==> src/rtl/mem_access_stage_pkg.sv <==
// mips32_defs: shared aluop load/store codes, exception codes, mem-stage FSM encoding and access-shape helpers
package mips32_defs;
  localparam logic [7:0] OP_LB  = 8'h90;
  localparam logic [7:0] OP_LBU = 8'h91;
  localparam logic [7:0] OP_LH  = 8'h92;
  localparam logic [7:0] OP_LHU = 8'h93;
  localparam logic [7:0] OP_LW  = 8'h94;
  localparam logic [7:0] OP_SB  = 8'h98;
  localparam logic [7:0] OP_SH  = 8'h99;
  localparam logic [7:0] OP_SW  = 8'h9A;
  localparam logic [4:0] EXC_NONE = 5'h10;
  localparam logic [4:0] EXC_ADEL = 5'h04;
  localparam logic [4:0] EXC_ADES = 5'h05;
  typedef enum logic [1:0] {ST_IDLE, ST_BUSY, ST_DONE, ST_DRAIN} mem_state_e;
  function automatic logic is_load(input logic [7:0] op);
    return op inside {OP_LB, OP_LBU, OP_LH, OP_LHU, OP_LW};
  endfunction
  function automatic logic is_store(input logic [7:0] op);
    return op inside {OP_SB, OP_SH, OP_SW};
  endfunction
  function automatic logic is_half(input logic [7:0] op);
    return op inside {OP_LH, OP_LHU, OP_SH};
  endfunction
  function automatic logic is_word(input logic [7:0] op);
    return op inside {OP_LW, OP_SW};
  endfunction
  function automatic logic [3:0] access_be(input logic [7:0] op, input logic [1:0] a);
    return is_word(op) ? 4'hF : is_half(op) ? (a[1] ? 4'b1100 : 4'b0011) : 4'b0001 << a;
  endfunction
  function automatic logic [31:0] lane_data(input logic [7:0] op, input logic [31:0] din);
    return is_word(op) ? din : is_half(op) ? {2{din[15:0]}} : {4{din[7:0]}};
  endfunction
endpackage

==> src/rtl/mem_access_stage_load_align.sv <==
// load_align: picks the addressed byte/halfword lane of rdata and sign/zero extends it per load op (op, addr -> data)
module load_align
  import mips32_defs::*;
(
  input  logic [7:0]  op,
  input  logic [1:0]  addr,
  input  logic [31:0] rdata,
  output logic [31:0] data
);
  logic [7:0]  b;
  logic [15:0] h;
  logic        sx;
  assign b    = rdata[{addr, 3'b000} +: 8];
  assign h    = addr[1] ? rdata[31:16] : rdata[15:0];
  assign sx   = op == OP_LB || op == OP_LH;
  assign data = is_word(op) ? rdata : is_half(op) ? {{16{sx & h[15]}}, h} : {{24{sx & b[7]}}, b};
endmodule

==> src/rtl/mem_access_stage.sv <==
// mem_access_stage: MEM stage bus FSM; EXE/MEM inputs (mem_*), flush -> dm_* bus request, stall_req, wb_* result
module mem_access_stage
  import mips32_defs::*;
(
  input  logic        clk,
  input  logic        rst_n,
  input  logic [7:0]  mem_aluop,
  input  logic [4:0]  mem_wa,
  input  logic        mem_wreg,
  input  logic        mem_mreg,
  input  logic [31:0] mem_wd,
  input  logic [31:0] mem_din,
  input  logic [4:0]  mem_exccode,
  input  logic        flush,
  output logic        dm_req,
  output logic        dm_we,
  output logic [31:0] dm_addr,
  output logic [3:0]  dm_be,
  output logic [31:0] dm_wdata,
  input  logic        dm_ack,
  input  logic [31:0] dm_rdata,
  output logic        stall_req,
  output logic [4:0]  wb_wa,
  output logic [31:0] wb_wd,
  output logic        wb_wreg,
  output logic [4:0]  wb_exccode
);
  mem_state_e  state;
  logic        ld, st, mem, misalign, access, done, mreg_unused;
  logic [31:0] rdata_q, ld_data;
  assign ld          = is_load(mem_aluop);
  assign st          = is_store(mem_aluop);
  assign mem         = ld | st;
  assign misalign    = (is_half(mem_aluop) & mem_wd[0]) | (is_word(mem_aluop) & |mem_wd[1:0]);
  assign access      = mem && mem_exccode == EXC_NONE && !misalign;
  assign done        = state == ST_DONE;
  assign mreg_unused = mem_mreg;
  load_align u_align (.op(mem_aluop), .addr(mem_wd[1:0]), .rdata(rdata_q), .data(ld_data));
  always_ff @(posedge clk or negedge rst_n) begin
    if (!rst_n) begin
      state    <= ST_IDLE;
      dm_req   <= 1'b0;
      dm_we    <= 1'b0;
      dm_addr  <= '0;
      dm_be    <= '0;
      dm_wdata <= '0;
      rdata_q  <= '0;
    end else begin
      case (state)
        ST_IDLE: if (access && !flush) begin
          dm_req   <= 1'b1;
          dm_we    <= st;
          dm_addr  <= {mem_wd[31:2], 2'b00};
          dm_be    <= access_be(mem_aluop, mem_wd[1:0]);
          dm_wdata <= lane_data(mem_aluop, mem_din);
          state    <= ST_BUSY;
        end
        ST_BUSY: if (dm_ack) begin
          dm_req  <= 1'b0;
          rdata_q <= dm_rdata;
          state   <= flush ? ST_IDLE : ST_DONE;
        end else if (flush) begin
          state <= ST_DRAIN;
        end
        ST_DONE: state <= ST_IDLE;
        ST_DRAIN: if (dm_ack) begin
          dm_req <= 1'b0;
          state  <= ST_IDLE;
        end
        default: state <= ST_IDLE;
      endcase
    end
  end
  assign stall_req  = rst_n && !flush && ((state == ST_IDLE && access) || state == ST_BUSY);
  assign wb_wa      = mem_wa;
  assign wb_wd      = done && ld ? ld_data : mem_wd;
  assign wb_wreg    = rst_n && (done ? mem_wreg && ld && !flush : mem_wreg && !mem);
  assign wb_exccode = !rst_n ? EXC_NONE :
                      (!done && misalign && mem_exccode == EXC_NONE) ? (st ? EXC_ADES : EXC_ADEL) :
                      mem_exccode;
endmodule

==> config.mk <==
export PLATFORM = ihp-sg13g2
export DESIGN_NAME = mem_access_stage
export DESIGN_NICKNAME = d
export VERILOG_FILES = /design/src/rtl/mem_access_stage_pkg.sv /design/src/rtl/mem_access_stage_load_align.sv /design/src/rtl/mem_access_stage.sv
export SDC_FILE = /design/constraint.sdc
export NUM_CORES = 1
export LEC_CHECK = 0
export BUFFER_PORTS_ARGS = -buffer_cell sg13g2_buf_2
export CELL_PAD_IN_SITES_DETAIL_PLACEMENT = 1
export CELL_PAD_IN_SITES_GLOBAL_PLACEMENT = 1
export CORE_ASPECT_RATIO = 1.75
export CORE_UTILIZATION = 44
export CTS_BUF_LIST = sg13g2_buf_4
export DETAILED_ROUTE_END_ITERATION = 6
export PLACE_DENSITY = 0.89
export SYNTH_ARGS = -nofsm -noshare
export SYNTH_HDL_FRONTEND = slang
export SYNTH_SLANG_ARGS = --single-unit
==> constraint.sdc <==
create_clock -name clk -period 3.6 [get_ports clk]
set_input_delay 0.36 -clock clk [delete_from_list [all_inputs] [get_ports clk]]
set_output_delay 0.36 -clock clk [all_outputs]
set_load 0.02 [all_outputs]
==> results of run 1 <==
-- worst min-delay path by stage --
stage | cells past startpoint | slack (ns) | end | from
after CTS | 2 | 0.19 | state[0] | dm_ack
final | 2 | 0.21 | state[0] | dm_ack
after detailed placement | 2 | 0.30 | dm_req | dm_req
after global placement | 2 | 0.28 | dm_req | dm_req
after floorplan | 1 | 0.30 | rdata_q[0] | rdata_q[0]
after global routing | 2 | 0.17 | state[0] | dm_ack
-- layout by cell type (no fill, tap or decap), drive strengths merged, types with 2 or more instances in the layout --
cell / synthesis / routed
o21ai: 21 / 21
inv: 42 / 52
and4: 9 / 9
a21o: 6 / 6
nand4: 7 / 7
nand2: 34 / 34
nor2b: 5 / 5
dfrbpq: 102 / 102
a21oi: 15 / 15
nand3: 19 / 19
nor4: 6 / 6
tielo: 1 / 2
a22oi: 48 / 48
nor3: 5 / 5
and3: 3 / 3
nand2b: 13 / 13
and2: 6 / 6
mux2: 119 / 119
nand3b: 8 / 8
nor2: 11 / 11
buf: 48 / 293
-- metrics by stage --
step	instance area, um^2	std cells
2_1_floorplan	10100	533
3_3_place_gp	12000	761
3_5_place_dp	12000	761
4_1_cts	12300	788
5_1_grt	12300	788
6_report	12300	788
-- critical path, delay by kind of cell (launching register included) --
family | cells | cell delay [ns]
flip-flops | 1 | 0.25
AND/OR/NAND/NOR | 4 | 1.01
AO/OA/AOI/OAI | 1 | 0.18
buffers and inverters | 2 | 0.37
-- logic make-up after synthesis --
kind of cell | Yosys count
mux | 120
xor+xnor | 1
compound gates | 91
buf+inv | 90
simple gates | 127
other cells | 1
flops | 102
-- cell type report --
cell class / instances / area (um^2)
tie: 2 / 14.5
sequential: 102 / 5000
clock buffer: 17 / 247
multi-input combinational: 339 / 4370
timing repair buffer: 276 / 2400
clock inverter: 10 / 54.4
inverter: 42 / 229
fill: 1484 / 10000
-- routing by layer --
layer / track usage (%) / vias to the layer above
Metal2: 28.4 / 2492
Metal4: 1.26 / 2
Metal3: 16.0 / 165
Metal1: - / 2469
Metal5: 0 / -
-- registers in the layout (all words and copies together), names as in the netlist --
| signal | count |
|---|---|
| dm_req | 1 |
| dm_be | 4 |
| dm_wdata | 32 |
| dm_addr | 30 |
| rdata_q | 32 |
| state | 2 |
| dm_we | 1 |
-- power breakdown --
group	internal [mW]	total (mW)	switching (mW)
clock	0.181	0.434	0.252
combinational	0.0983	0.216	0.118
sequential	1.58	1.60	0.0247
total	1.86	2.25	0.394
==> results.md, run 1 <==
- Initial antenna violation count: 0
- Final Core Density: 55.1%
- Cell variety after synth: 31
- Total gr overflow: 0
- Vias per cell: 6.51
- Num CTS Buffers: 17
- Fin. Hold Viols: 0
- Metal4 WL: 1520 um
- Post-synthesis sequential element count: 102
- Number of hold buffers added after cts: 0
- Antenna Nets Post-Route: 0
- Register area share after synthesis: 49.6%
- Startpoint types: register
- Mapped Avg Cell Area: 18.9 um^2
- Layout net count: 900
- Die area: 35100 um^2
- Detailed-routing wirelength on Metal2: 15200 um
- Gpl congestion: 0.601
- Post-place setup slack: 1.28 ns
- Wire per inst: 36.9 um
- Ys flop type: dfrbpq_1
- Fmax: 0.407 GHz
- Slew Viols, Final: 0
- Drt initial violations: 344
- Fin worst setup slack: 1.14 ns
- Core ar.: 22400 um^2
- Setup Skew: 0.00791 ns
- Diodes inserted: 0
- # IOs: 234
- Post-synth top area share: 49.6%
- Setup-failing EPs final: 0
- Pwr dens: 183 nW/um^2
- Post-synthesis mux area share: 21.8%
- Reg2reg start: state[1]
- Hpwl dp: 24800 um
- GRT Total Usage: 11.1%
- Reg2reg end: dm_wdata[8]
- Critical Path Source: state[1]
- Tapcells: 0
- Clock latency on the worst-skew pair: 0.30 ns
- Share of layout cells above drive strength 1: 30.7%
- Crit Path Class: register to output port
- Final period utilization: 68.3%
- Max-fanout violation count: 1
- Sum Neg Setup Slack: 0 ns
- Count leader, synth: mux2_1
- Number of max-cap violations: 0
- P_leak: 620 nW
- Top post-synthesis cells by count: mux2_1, dfrbpq_1, a22oi_1
- Post-synthesis simple-gate area fraction: 12.1%
- Sink Count: 102
- Complex-gate fraction of the synthesized area: 9.32%
- Main combinational cell family by area after synthesis: multiplexers
- Via count: 5128
- Crit path to: wb_wd[6]
- Synth area leader: dfrbpq_1
- Crit path DAT: 2.10 ns
- Failing checks: fanout limit
- Worst vdd ir: 0.00250 V
- Unrepaired setup endpoints after global routing: no
- Worst-margin pin slew: 0.534 ns
- Clock root cell: buf_4
- Synth area leaders: dfrbpq_1, mux2_1, a22oi_1
- Status: finished, violations left
- Die span in y: 235 um
- XOR/XNOR Fraction of Synth Area: 0.144%
- Crit-path max FO: 8
- Area Growth Syn to Fin: 22.3%
- Final WL: 29100 um
- Largest net degree at the start of global routing: 17
- Critical-path top delay cell: nand2_1
- FP Rows: 52
- Post-Syn Area: 10100 um^2
- Fin Hold WS: 0.212 ns
- DRT Pass-1 Iters: 5
- Residual DRC: 0
- Vias in the first global route: 5329
- Max stage delay on crit path: 0.37 ns
- Cells after Synth: 532
- Total number of H-tree levels: 4
- Reg2reg path depth: 6
- First-pass GRT wire length: 42300 um
- Reg clk slew, reported paths: 0.05 ns
- Max transition margin: 78.7%
- Maximum clock path buffer count: 2
- Initial Util: 45.0%
- Worst path required time: 3.24 ns
- Die span in x: 149 um
- Min cycle time layout: 2.46 ns
- Pwr Total: 2.25 mW
- Metal3 WL: 12300 um
- Port bufs: 220
- Ys Warns: 1
- R2R Setup Slk: 2.12 ns
- Crit. End Element: output port
- Critical Path, Cell by Cell: nand2b_1 > nor4_2 > nand2_1 > buf_1 > a22oi_1 > nand4_1 > buf_2
- Postcts setup bufs: 0
- TritonCTS clock tree: done
- Hold WC Path Type: input pin to register
- CTS resizes: 0
(Power assumes the default switching activity.)
==> run 2: changes to the inputs <==
--- a/config.mk
+++ b/config.mk
@@ -9,10 +9,10 @@
 export CELL_PAD_IN_SITES_DETAIL_PLACEMENT = 1
 export CELL_PAD_IN_SITES_GLOBAL_PLACEMENT = 1
 export CORE_ASPECT_RATIO = 1.75
-export CORE_UTILIZATION = 44
+export CORE_UTILIZATION = 41
 export CTS_BUF_LIST = sg13g2_buf_4
 export DETAILED_ROUTE_END_ITERATION = 6
-export PLACE_DENSITY = 0.89
+export PLACE_DENSITY = 0.83
 export SYNTH_ARGS = -nofsm -noshare
 export SYNTH_HDL_FRONTEND = slang
 export SYNTH_SLANG_ARGS = --single-unit
==> constraint.sdc (replaced) <==
create_clock -name clk -period 2.5 [get_ports clk]
set_input_delay 0.25 -clock clk [delete_from_list [all_inputs] [get_ports clk]]
set_output_delay 0.25 -clock clk [all_outputs]
set_load 0.02 [all_outputs]
==> results.md, run 2 (synthesized netlist as in run 1, its figures left out) <==
- Crit Path Class: register to output port
- Reg2reg end: dm_wdata[17]
- Share of layout cells above drive strength 1: 30.8% (+0.14 points)
- TritonCTS clock tree: done
- Logic gate share of total power: 9.5% (about the same)
- Die span in y: 242 um (+3.1%)
- Crit. End Element: output port
- Tapcells: 0 (unchanged)
- Failing checks: fanout limit
- Sum Neg Setup Slack: 0 ns (unchanged)
- Pwr dens: 263 nW/um^2 (+44%)
- Die area: 37200 um^2 (+5.9%)
- Fmax: 0.450 GHz
- Clock share of power: 19.4% (about the same)
- Largest net degree at the start of global routing: 17 (unchanged)
- Area Growth Syn to Fin: 22.6%
- Hold_sp: dm_ack
- Crit-path max FO: 8 (unchanged)
- Startpoint types: register
- Gpl congestion: 0.582 (-3.2%)
- Sw Ratio: 17.6% (+0.11 points)
- Drt initial violations: 308 (-10%)
- Max-fanout violation count: 1 (unchanged)
- DP Cell Count: 764 (+0.39%)
- Layout net count: 903 (+0.33%)
- Flop pwr share: 71.1% (about the same)
- Postcts setup bufs: 0 (unchanged)
- Clock latency on the worst-skew pair: 0.30 ns (about the same)
- Non-Filler Instances: 791 (+0.38%)
- Diodes inserted: 0 (unchanged)
- Total number of H-tree levels: 4 (unchanged)
- Final WL: 28800 um (-0.87%)
- Setup Skew: 0.0116 ns (+0.00366 ns)
- Residual DRC: 0 (unchanged)
- Fin Hold WS: 0.104 ns (-0.108 ns)
- Unrepaired setup endpoints after global routing: no
- Fin. Hold Viols: 0 (unchanged)
- Antenna Nets Post-Route: 0 (unchanged)
- Number of max-cap violations: 0 (unchanged)
- Slew Viols, Final: 0 (unchanged)
- WHS Path Cells: 2 (unchanged)
- Sw power: 0.572 mW (+45%)
- Initial Util: 41.8% (-3.3 points)
- Sink Count: 102 (unchanged)
- Num CTS Buffers: 17 (unchanged)
- Most common cell after layout, fill and taps aside: buf_2
- First-pass GRT wire length: 42100 um (-0.60%)
- GRT Total Usage: 10.4% (-0.72 points)
- Worst path required time: 2.25 ns (-0.99 ns)
- Hold WC Path Type: input pin to register
- Vias per cell: 6.29 (-3.4%)
- Crit path DAT: 1.97 ns (-0.13 ns)
- # IOs: 234 (unchanged)
- Final period utilization: 89.0%
- Number of hold buffers added after cts: 0 (unchanged)
- Worst-margin pin slew: 0.514 ns (-0.0204 ns)
- Worst Hold End: state[0]
- Status: finished, violations left
- Initial antenna violation count: 0 (unchanged)
- Regs by FF count: dm_wdata x32, rdata_q x32, dm_addr x30
- Pwr Total: 3.25 mW (+44%)
- Vias in the first global route: 5363 (+0.64%)
- Maximum clock path buffer count: 2 (unchanged)
- Reg2reg path depth: 6 (unchanged)
- Port bufs: 220 (unchanged)
- FP Rows: 54 (+3.8%)
- R2R Setup Slk: 1.18 ns (-0.94 ns)
- Setup-failing EPs final: 0 (unchanged)
- Wire per inst: 36.4 um (-1.2%)
- Worst vdd ir: 0.00507 V (+100%)
- Clock root cell: buf_4
- Total gr overflow: 0 (unchanged)
- Reg clk slew, reported paths: 0.06 ns (about the same)
- P_int: 2.68 mW (+44%)
- Reg2reg start: state[1]
- Via count: 4974 (-3.0%)
- CTS resizes: 0 (unchanged)
- Die span in x: 153 um (+2.8%)
- P_leak: 725 nW (+17%)
- Most frequent cells in the layout: buf_2, mux2_1, dfrbpq_1
- DRT Pass-1 Iters: 4 (-1)
- Max transition margin: 79.5% (+0.81 points)
- Hpwl dp: 24500 um (-1.2%)
- Min cycle time layout: 2.22 ns
- Core ar.: 24100 um^2 (+7.8%)
-- run 2: cell types whose count changed in the layout (fill, tap and decap cells not counted), sizes merged --
cell	delta
buf	+3
-- run 2: worst max-delay path, cell delays in order, from the launching register on --
cell      delay [ns]
dfrbpq_1        0.24
nand2b_1        0.18
nor4_2          0.28
nand2_1         0.27
buf_2           0.18
buf_1           0.15
nor2_1          0.11
a21o_1          0.14
buf_2           0.11
-- run 2: through the flow --
step / area [um^2] / util [%] / setup WS (ns)
2_1_floorplan: 10100 / - / 0.945
3_3_place_gp: 12000 / 49.9 / 0.575
3_5_place_dp: 12000 / 49.9 / 0.500
4_1_cts: 12300 / 51.2 / 0.281
5_1_grt: 12300 / 51.2 / 0.0967
6_report: 12300 / 51.2 / 0.276
-- run 2: layout make-up --
| class | count | area (um^2) |
|---|---|---|
| Clock buffer | 17 | 247 |
| Clock inverter | 10 | 54.4 |
| Fill cell | 1643 | 11800 |
| Inverter | 42 | 229 |
| Multi-Input combinational cell | 339 | 4370 |
| Sequential cell | 102 | 5000 |
| Tie cell | 2 | 14.5 |
| Timing Repair Buffer | 279 | 2430 |
-- run 2: power by group through the flow --
stage	registers [mW]	logic [mW]	clock network, mW
3_5_place_dp	2.34	0.308	0
4_1_cts	2.31	0.309	0.646
2_1_floorplan	2.34	0.138	0
3_3_place_gp	2.34	0.296	0
6_report	2.31	0.309	0.630
5_1_grt	2.31	0.334	0.705
-- run 2: worst max-delay path by stage --
stage                             from        end  slack [ns]  cells after the start
after floorplan              mem_wd[1]  wb_wd[21]        0.95                      8
after global placement    mem_aluop[4]  wb_wd[30]        0.58                      9
after detailed placement  mem_aluop[7]  wb_wd[23]        0.50                      9
after CTS                     state[0]   wb_wd[7]        0.28                      8
after global routing          state[1]   wb_wd[7]         0.1                      8
final                         state[1]   wb_wd[7]        0.28                      8
-- run 2: metal layers --
| layer | track usage (%) | wire (um) |
|---|---|---|
| Metal3 | 15.3 | 12500 |
| Metal5 | 0 | 1 |
| Metal4 | 0.861 | 1260 |
| Metal2 | 26.7 | 15100 |
==> run 3: changes to the inputs <==
--- a/config.mk
+++ b/config.mk
@@ -6,13 +6,12 @@
 export NUM_CORES = 1
 export LEC_CHECK = 0
 export BUFFER_PORTS_ARGS = -buffer_cell sg13g2_buf_2
-export CELL_PAD_IN_SITES_DETAIL_PLACEMENT = 1
-export CELL_PAD_IN_SITES_GLOBAL_PLACEMENT = 1
 export CORE_ASPECT_RATIO = 1.75
-export CORE_UTILIZATION = 41
+export CORE_UTILIZATION = 48
 export CTS_BUF_LIST = sg13g2_buf_4
 export DETAILED_ROUTE_END_ITERATION = 6
-export PLACE_DENSITY = 0.83
+export PLACE_DENSITY = 0.77
+export SETUP_SLACK_MARGIN = 0.15
 export SYNTH_ARGS = -nofsm -noshare
 export SYNTH_HDL_FRONTEND = slang
 export SYNTH_SLANG_ARGS = --single-unit
==> constraint.sdc (replaced) <==
create_clock -name clk -period 2.5 [get_ports clk]
set_input_delay 0.25 -clock clk [delete_from_list [all_inputs] [get_ports clk]]
set_output_delay 0.25 -clock clk [all_outputs]
set_load 0.005 [all_outputs]
==> results.md, run 3 (synthesized netlist as in run 1, its figures left out) <==
- Status: finished, violations left
- Failing checks: fanout limit
- Worst path required time: 2.25 ns (about the same)
- WHS Path Cells: 3 (+1)
- Crit path DAT: 1.87 ns (-0.10 ns)
- First-pass GRT wire length: 39400 um (-6.4%)
- P_int: 2.68 mW (about the same)
- Largest net degree at the start of global routing: 17 (unchanged)
- Initial antenna violation count: 0 (unchanged)
- Regs by FF count: dm_wdata x32, rdata_q x32, dm_addr x30
- Drt initial violations: 309 (+0.32%)
- Logic gate share of total power: 8.7% (-0.8 points)
- Gpl congestion: 0.620 (+6.5%)
- Min cycle time layout: 2.12 ns (-0.101 ns)
- Port bufs: 220 (unchanged)
- Layout net count: 903 (unchanged)
- # IOs: 234 (unchanged)
- Slew Viols, Final: 0 (unchanged)
- Setup Skew: 0.00519 ns (-0.00639 ns)
- Antenna Nets Post-Route: 0 (unchanged)
- Post-place setup slack: 0.491 ns (-0.00970 ns)
- Tapcells: 0 (unchanged)
- Finished Cell Area: 12300 um^2 (unchanged)
- Wire per inst: 33.6 um (-7.7%)
- Die span in y: 227 um (-6.5%)
- Total gr overflow: 0 (unchanged)
- Flop pwr share: 72.1% (+1.0 points)
- Fin. Hold Viols: 0 (unchanged)
- Crit. End Element: output port
- Share of layout cells above drive strength 1: 30.7% (-0.13 points)
- Hpwl dp: 22700 um (-7.5%)
- Reg2reg path depth: 5 (-1)
- P_leak: 583 nW (-19%)
- Sw Ratio: 16.4% (-1.2 points)
- Max-fanout violation count: 1 (unchanged)
- Initial Util: 48.9% (+7.1 points)
- Crit path to: wb_wd[4]
- Die span in x: 144 um (-5.8%)
- Startpoint types: register
- R2R Setup Slk: 1.25 ns (+0.07 ns)
- DRT Pass-1 Iters: 4 (unchanged)
- Most common cell after layout, fill and taps aside: buf_2
- Reg2reg start: state[1]
- Pwr dens: 259 nW/um^2 (-1.4%)
- Vias per cell: 6.30 (+0.18%)
- Clock latency on the worst-skew pair: 0.30 ns (about the same)
- Core ar.: 20600 um^2 (-15%)
- Final WL: 26600 um (-7.7%)
- Placed cell area: 12000 um^2 (about the same)
- Reg2reg end: dm_addr[10]
- Hold WC Path Type: input pin to register
- Total number of H-tree levels: 4 (unchanged)
- Critical Path Source: state[1]
- Crit-path max FO: 8 (unchanged)
- Vias in the first global route: 5153 (-3.9%)
- Maximum clock path buffer count: 2 (unchanged)
- Worst vdd ir: 0.00619 V (+22%)
- FP Rows: 50 (-7.4%)
- Fmax: 0.471 GHz (+4.8%)
- Residual DRC: 0 (unchanged)
- Sink Count: 102 (unchanged)
- Via count: 4983 (+0.18%)
- Setup-failing EPs final: 0 (unchanged)
- Reg clk slew, reported paths: 0.05 ns (about the same)
- Area Growth Syn to Fin: 22.6% (unchanged)
- Num CTS Buffers: 17 (unchanged)
- Number of hold buffers added after cts: 0 (unchanged)
- Unrepaired setup endpoints after global routing: no
- Clock share of power: 19.2% (-0.2 points)
- Die area: 32700 um^2 (-12%)
- Worst-margin pin slew: 0.478 ns (-0.0359 ns)
- Crit Path Class: register to output port
- Clock root cell: buf_4
- Diodes inserted: 0 (unchanged)
- TritonCTS clock tree: done
- Sum Neg Setup Slack: 0 ns (unchanged)
- GRT Total Usage: 11.0% (+0.62 points)
- Max transition margin: 80.9% (+1.4 points)
- Most frequent cells in the layout: buf_2, mux2_1, dfrbpq_1
- Fillers: 1096 (-33%)
- Sw power: 0.525 mW (-8.1%)
- Fin Hold WS: 0.113 ns (+0.00885 ns)
- Non-Filler Instances: 791 (unchanged)
- DP Cell Count: 764 (unchanged)
- Final period utilization: 84.9% (-4.0 points)
- Number of max-cap violations: 0 (unchanged)
- Fin worst setup slack: 0.377 ns (+0.101 ns)
[run 3: cell types whose count changed in the layout (fill, tap and decap cells not counted)]
cell	delta
nand2_2	+1
buf_2	-2
nand2_1	-1
buf_1	+2
[run 3: worst min path at each step]
stage / from / endpoint / slack, ns
finish: dm_rdata[24] / rdata_q[24] / 0.11
detailed placement: dm_req / dm_req / 0.30
global route: dm_rdata[24] / rdata_q[24] / 0.07
CTS: dm_rdata[24] / rdata_q[24] / 0.09
floorplan: dm_req / dm_req / 0.27
global placement: dm_req / dm_req / 0.28
[run 3: final cells by class]
cell class | count | area, um^2 | share of cell area (%)
Clock buffer | 17 | 247 | 2.00
Clock inverter | 10 | 54.4 | 0.441
Tie cell | 2 | 14.5 | 0.118
Inverter | 42 | 229 | 1.85
Timing Repair Buffer | 279 | 2430 | 19.7
Multi-Input combinational cell | 339 | 4370 | 35.4
Sequential cell | 102 | 5000 | 40.5
[run 3: what timing repair did]
| item | 4_1_cts | 5_1_grt |
|---|---|---|
| setup buffers | 0 | 0 |
| endpoints found under the setup margin | 0 | 8 |
| gates resized for setup | 0 | 1 |
[run 3: worst max-delay path: stages, from the launching register on]
cell,delay (ns)
dfrbpq_1,0.24
nand2b_1,0.17
nor4_2,0.30
nand2_2,0.25
buf_2,0.15
a22oi_1,0.16
nand4_1,0.19
buf_2,0.12
[run 3: layer usage]
| layer | track usage (%) | vias to the layer above | share of wire (%) | routed length [um] |
|---|---|---|---|---|
| Metal5 | 0 | - | 0 | 0 |
| Metal1 | - | 2471 | - | - |
| Metal4 | 0.665 | 2 | 4.8 | 1270 |
| Metal3 | 16.6 | 178 | 44 | 11800 |
| Metal2 | 28.3 | 2332 | 51 | 13500 |
[run 3: per-stage QoR]
stage	total power, mW	utilization [%]
6_report	3.20	59.9
5_1_grt	3.29	59.9
4_1_cts	3.21	59.9
3_5_place_dp	2.62	58.4
3_3_place_gp	2.61	58.4
2_1_floorplan	2.45	-
[run 3: power groups by stage]
| stage | Combinational, mW | Sequential (mW) | Clock (mW) |
|---|---|---|---|
| after CTS | 0.276 | 2.31 | 0.628 |
| after global placement | 0.266 | 2.34 | 0 |
| after detailed placement | 0.275 | 2.34 | 0 |
| after floorplan | 0.119 | 2.33 | 0 |
| final | 0.278 | 2.31 | 0.615 |
| after global routing | 0.300 | 2.31 | 0.680 |
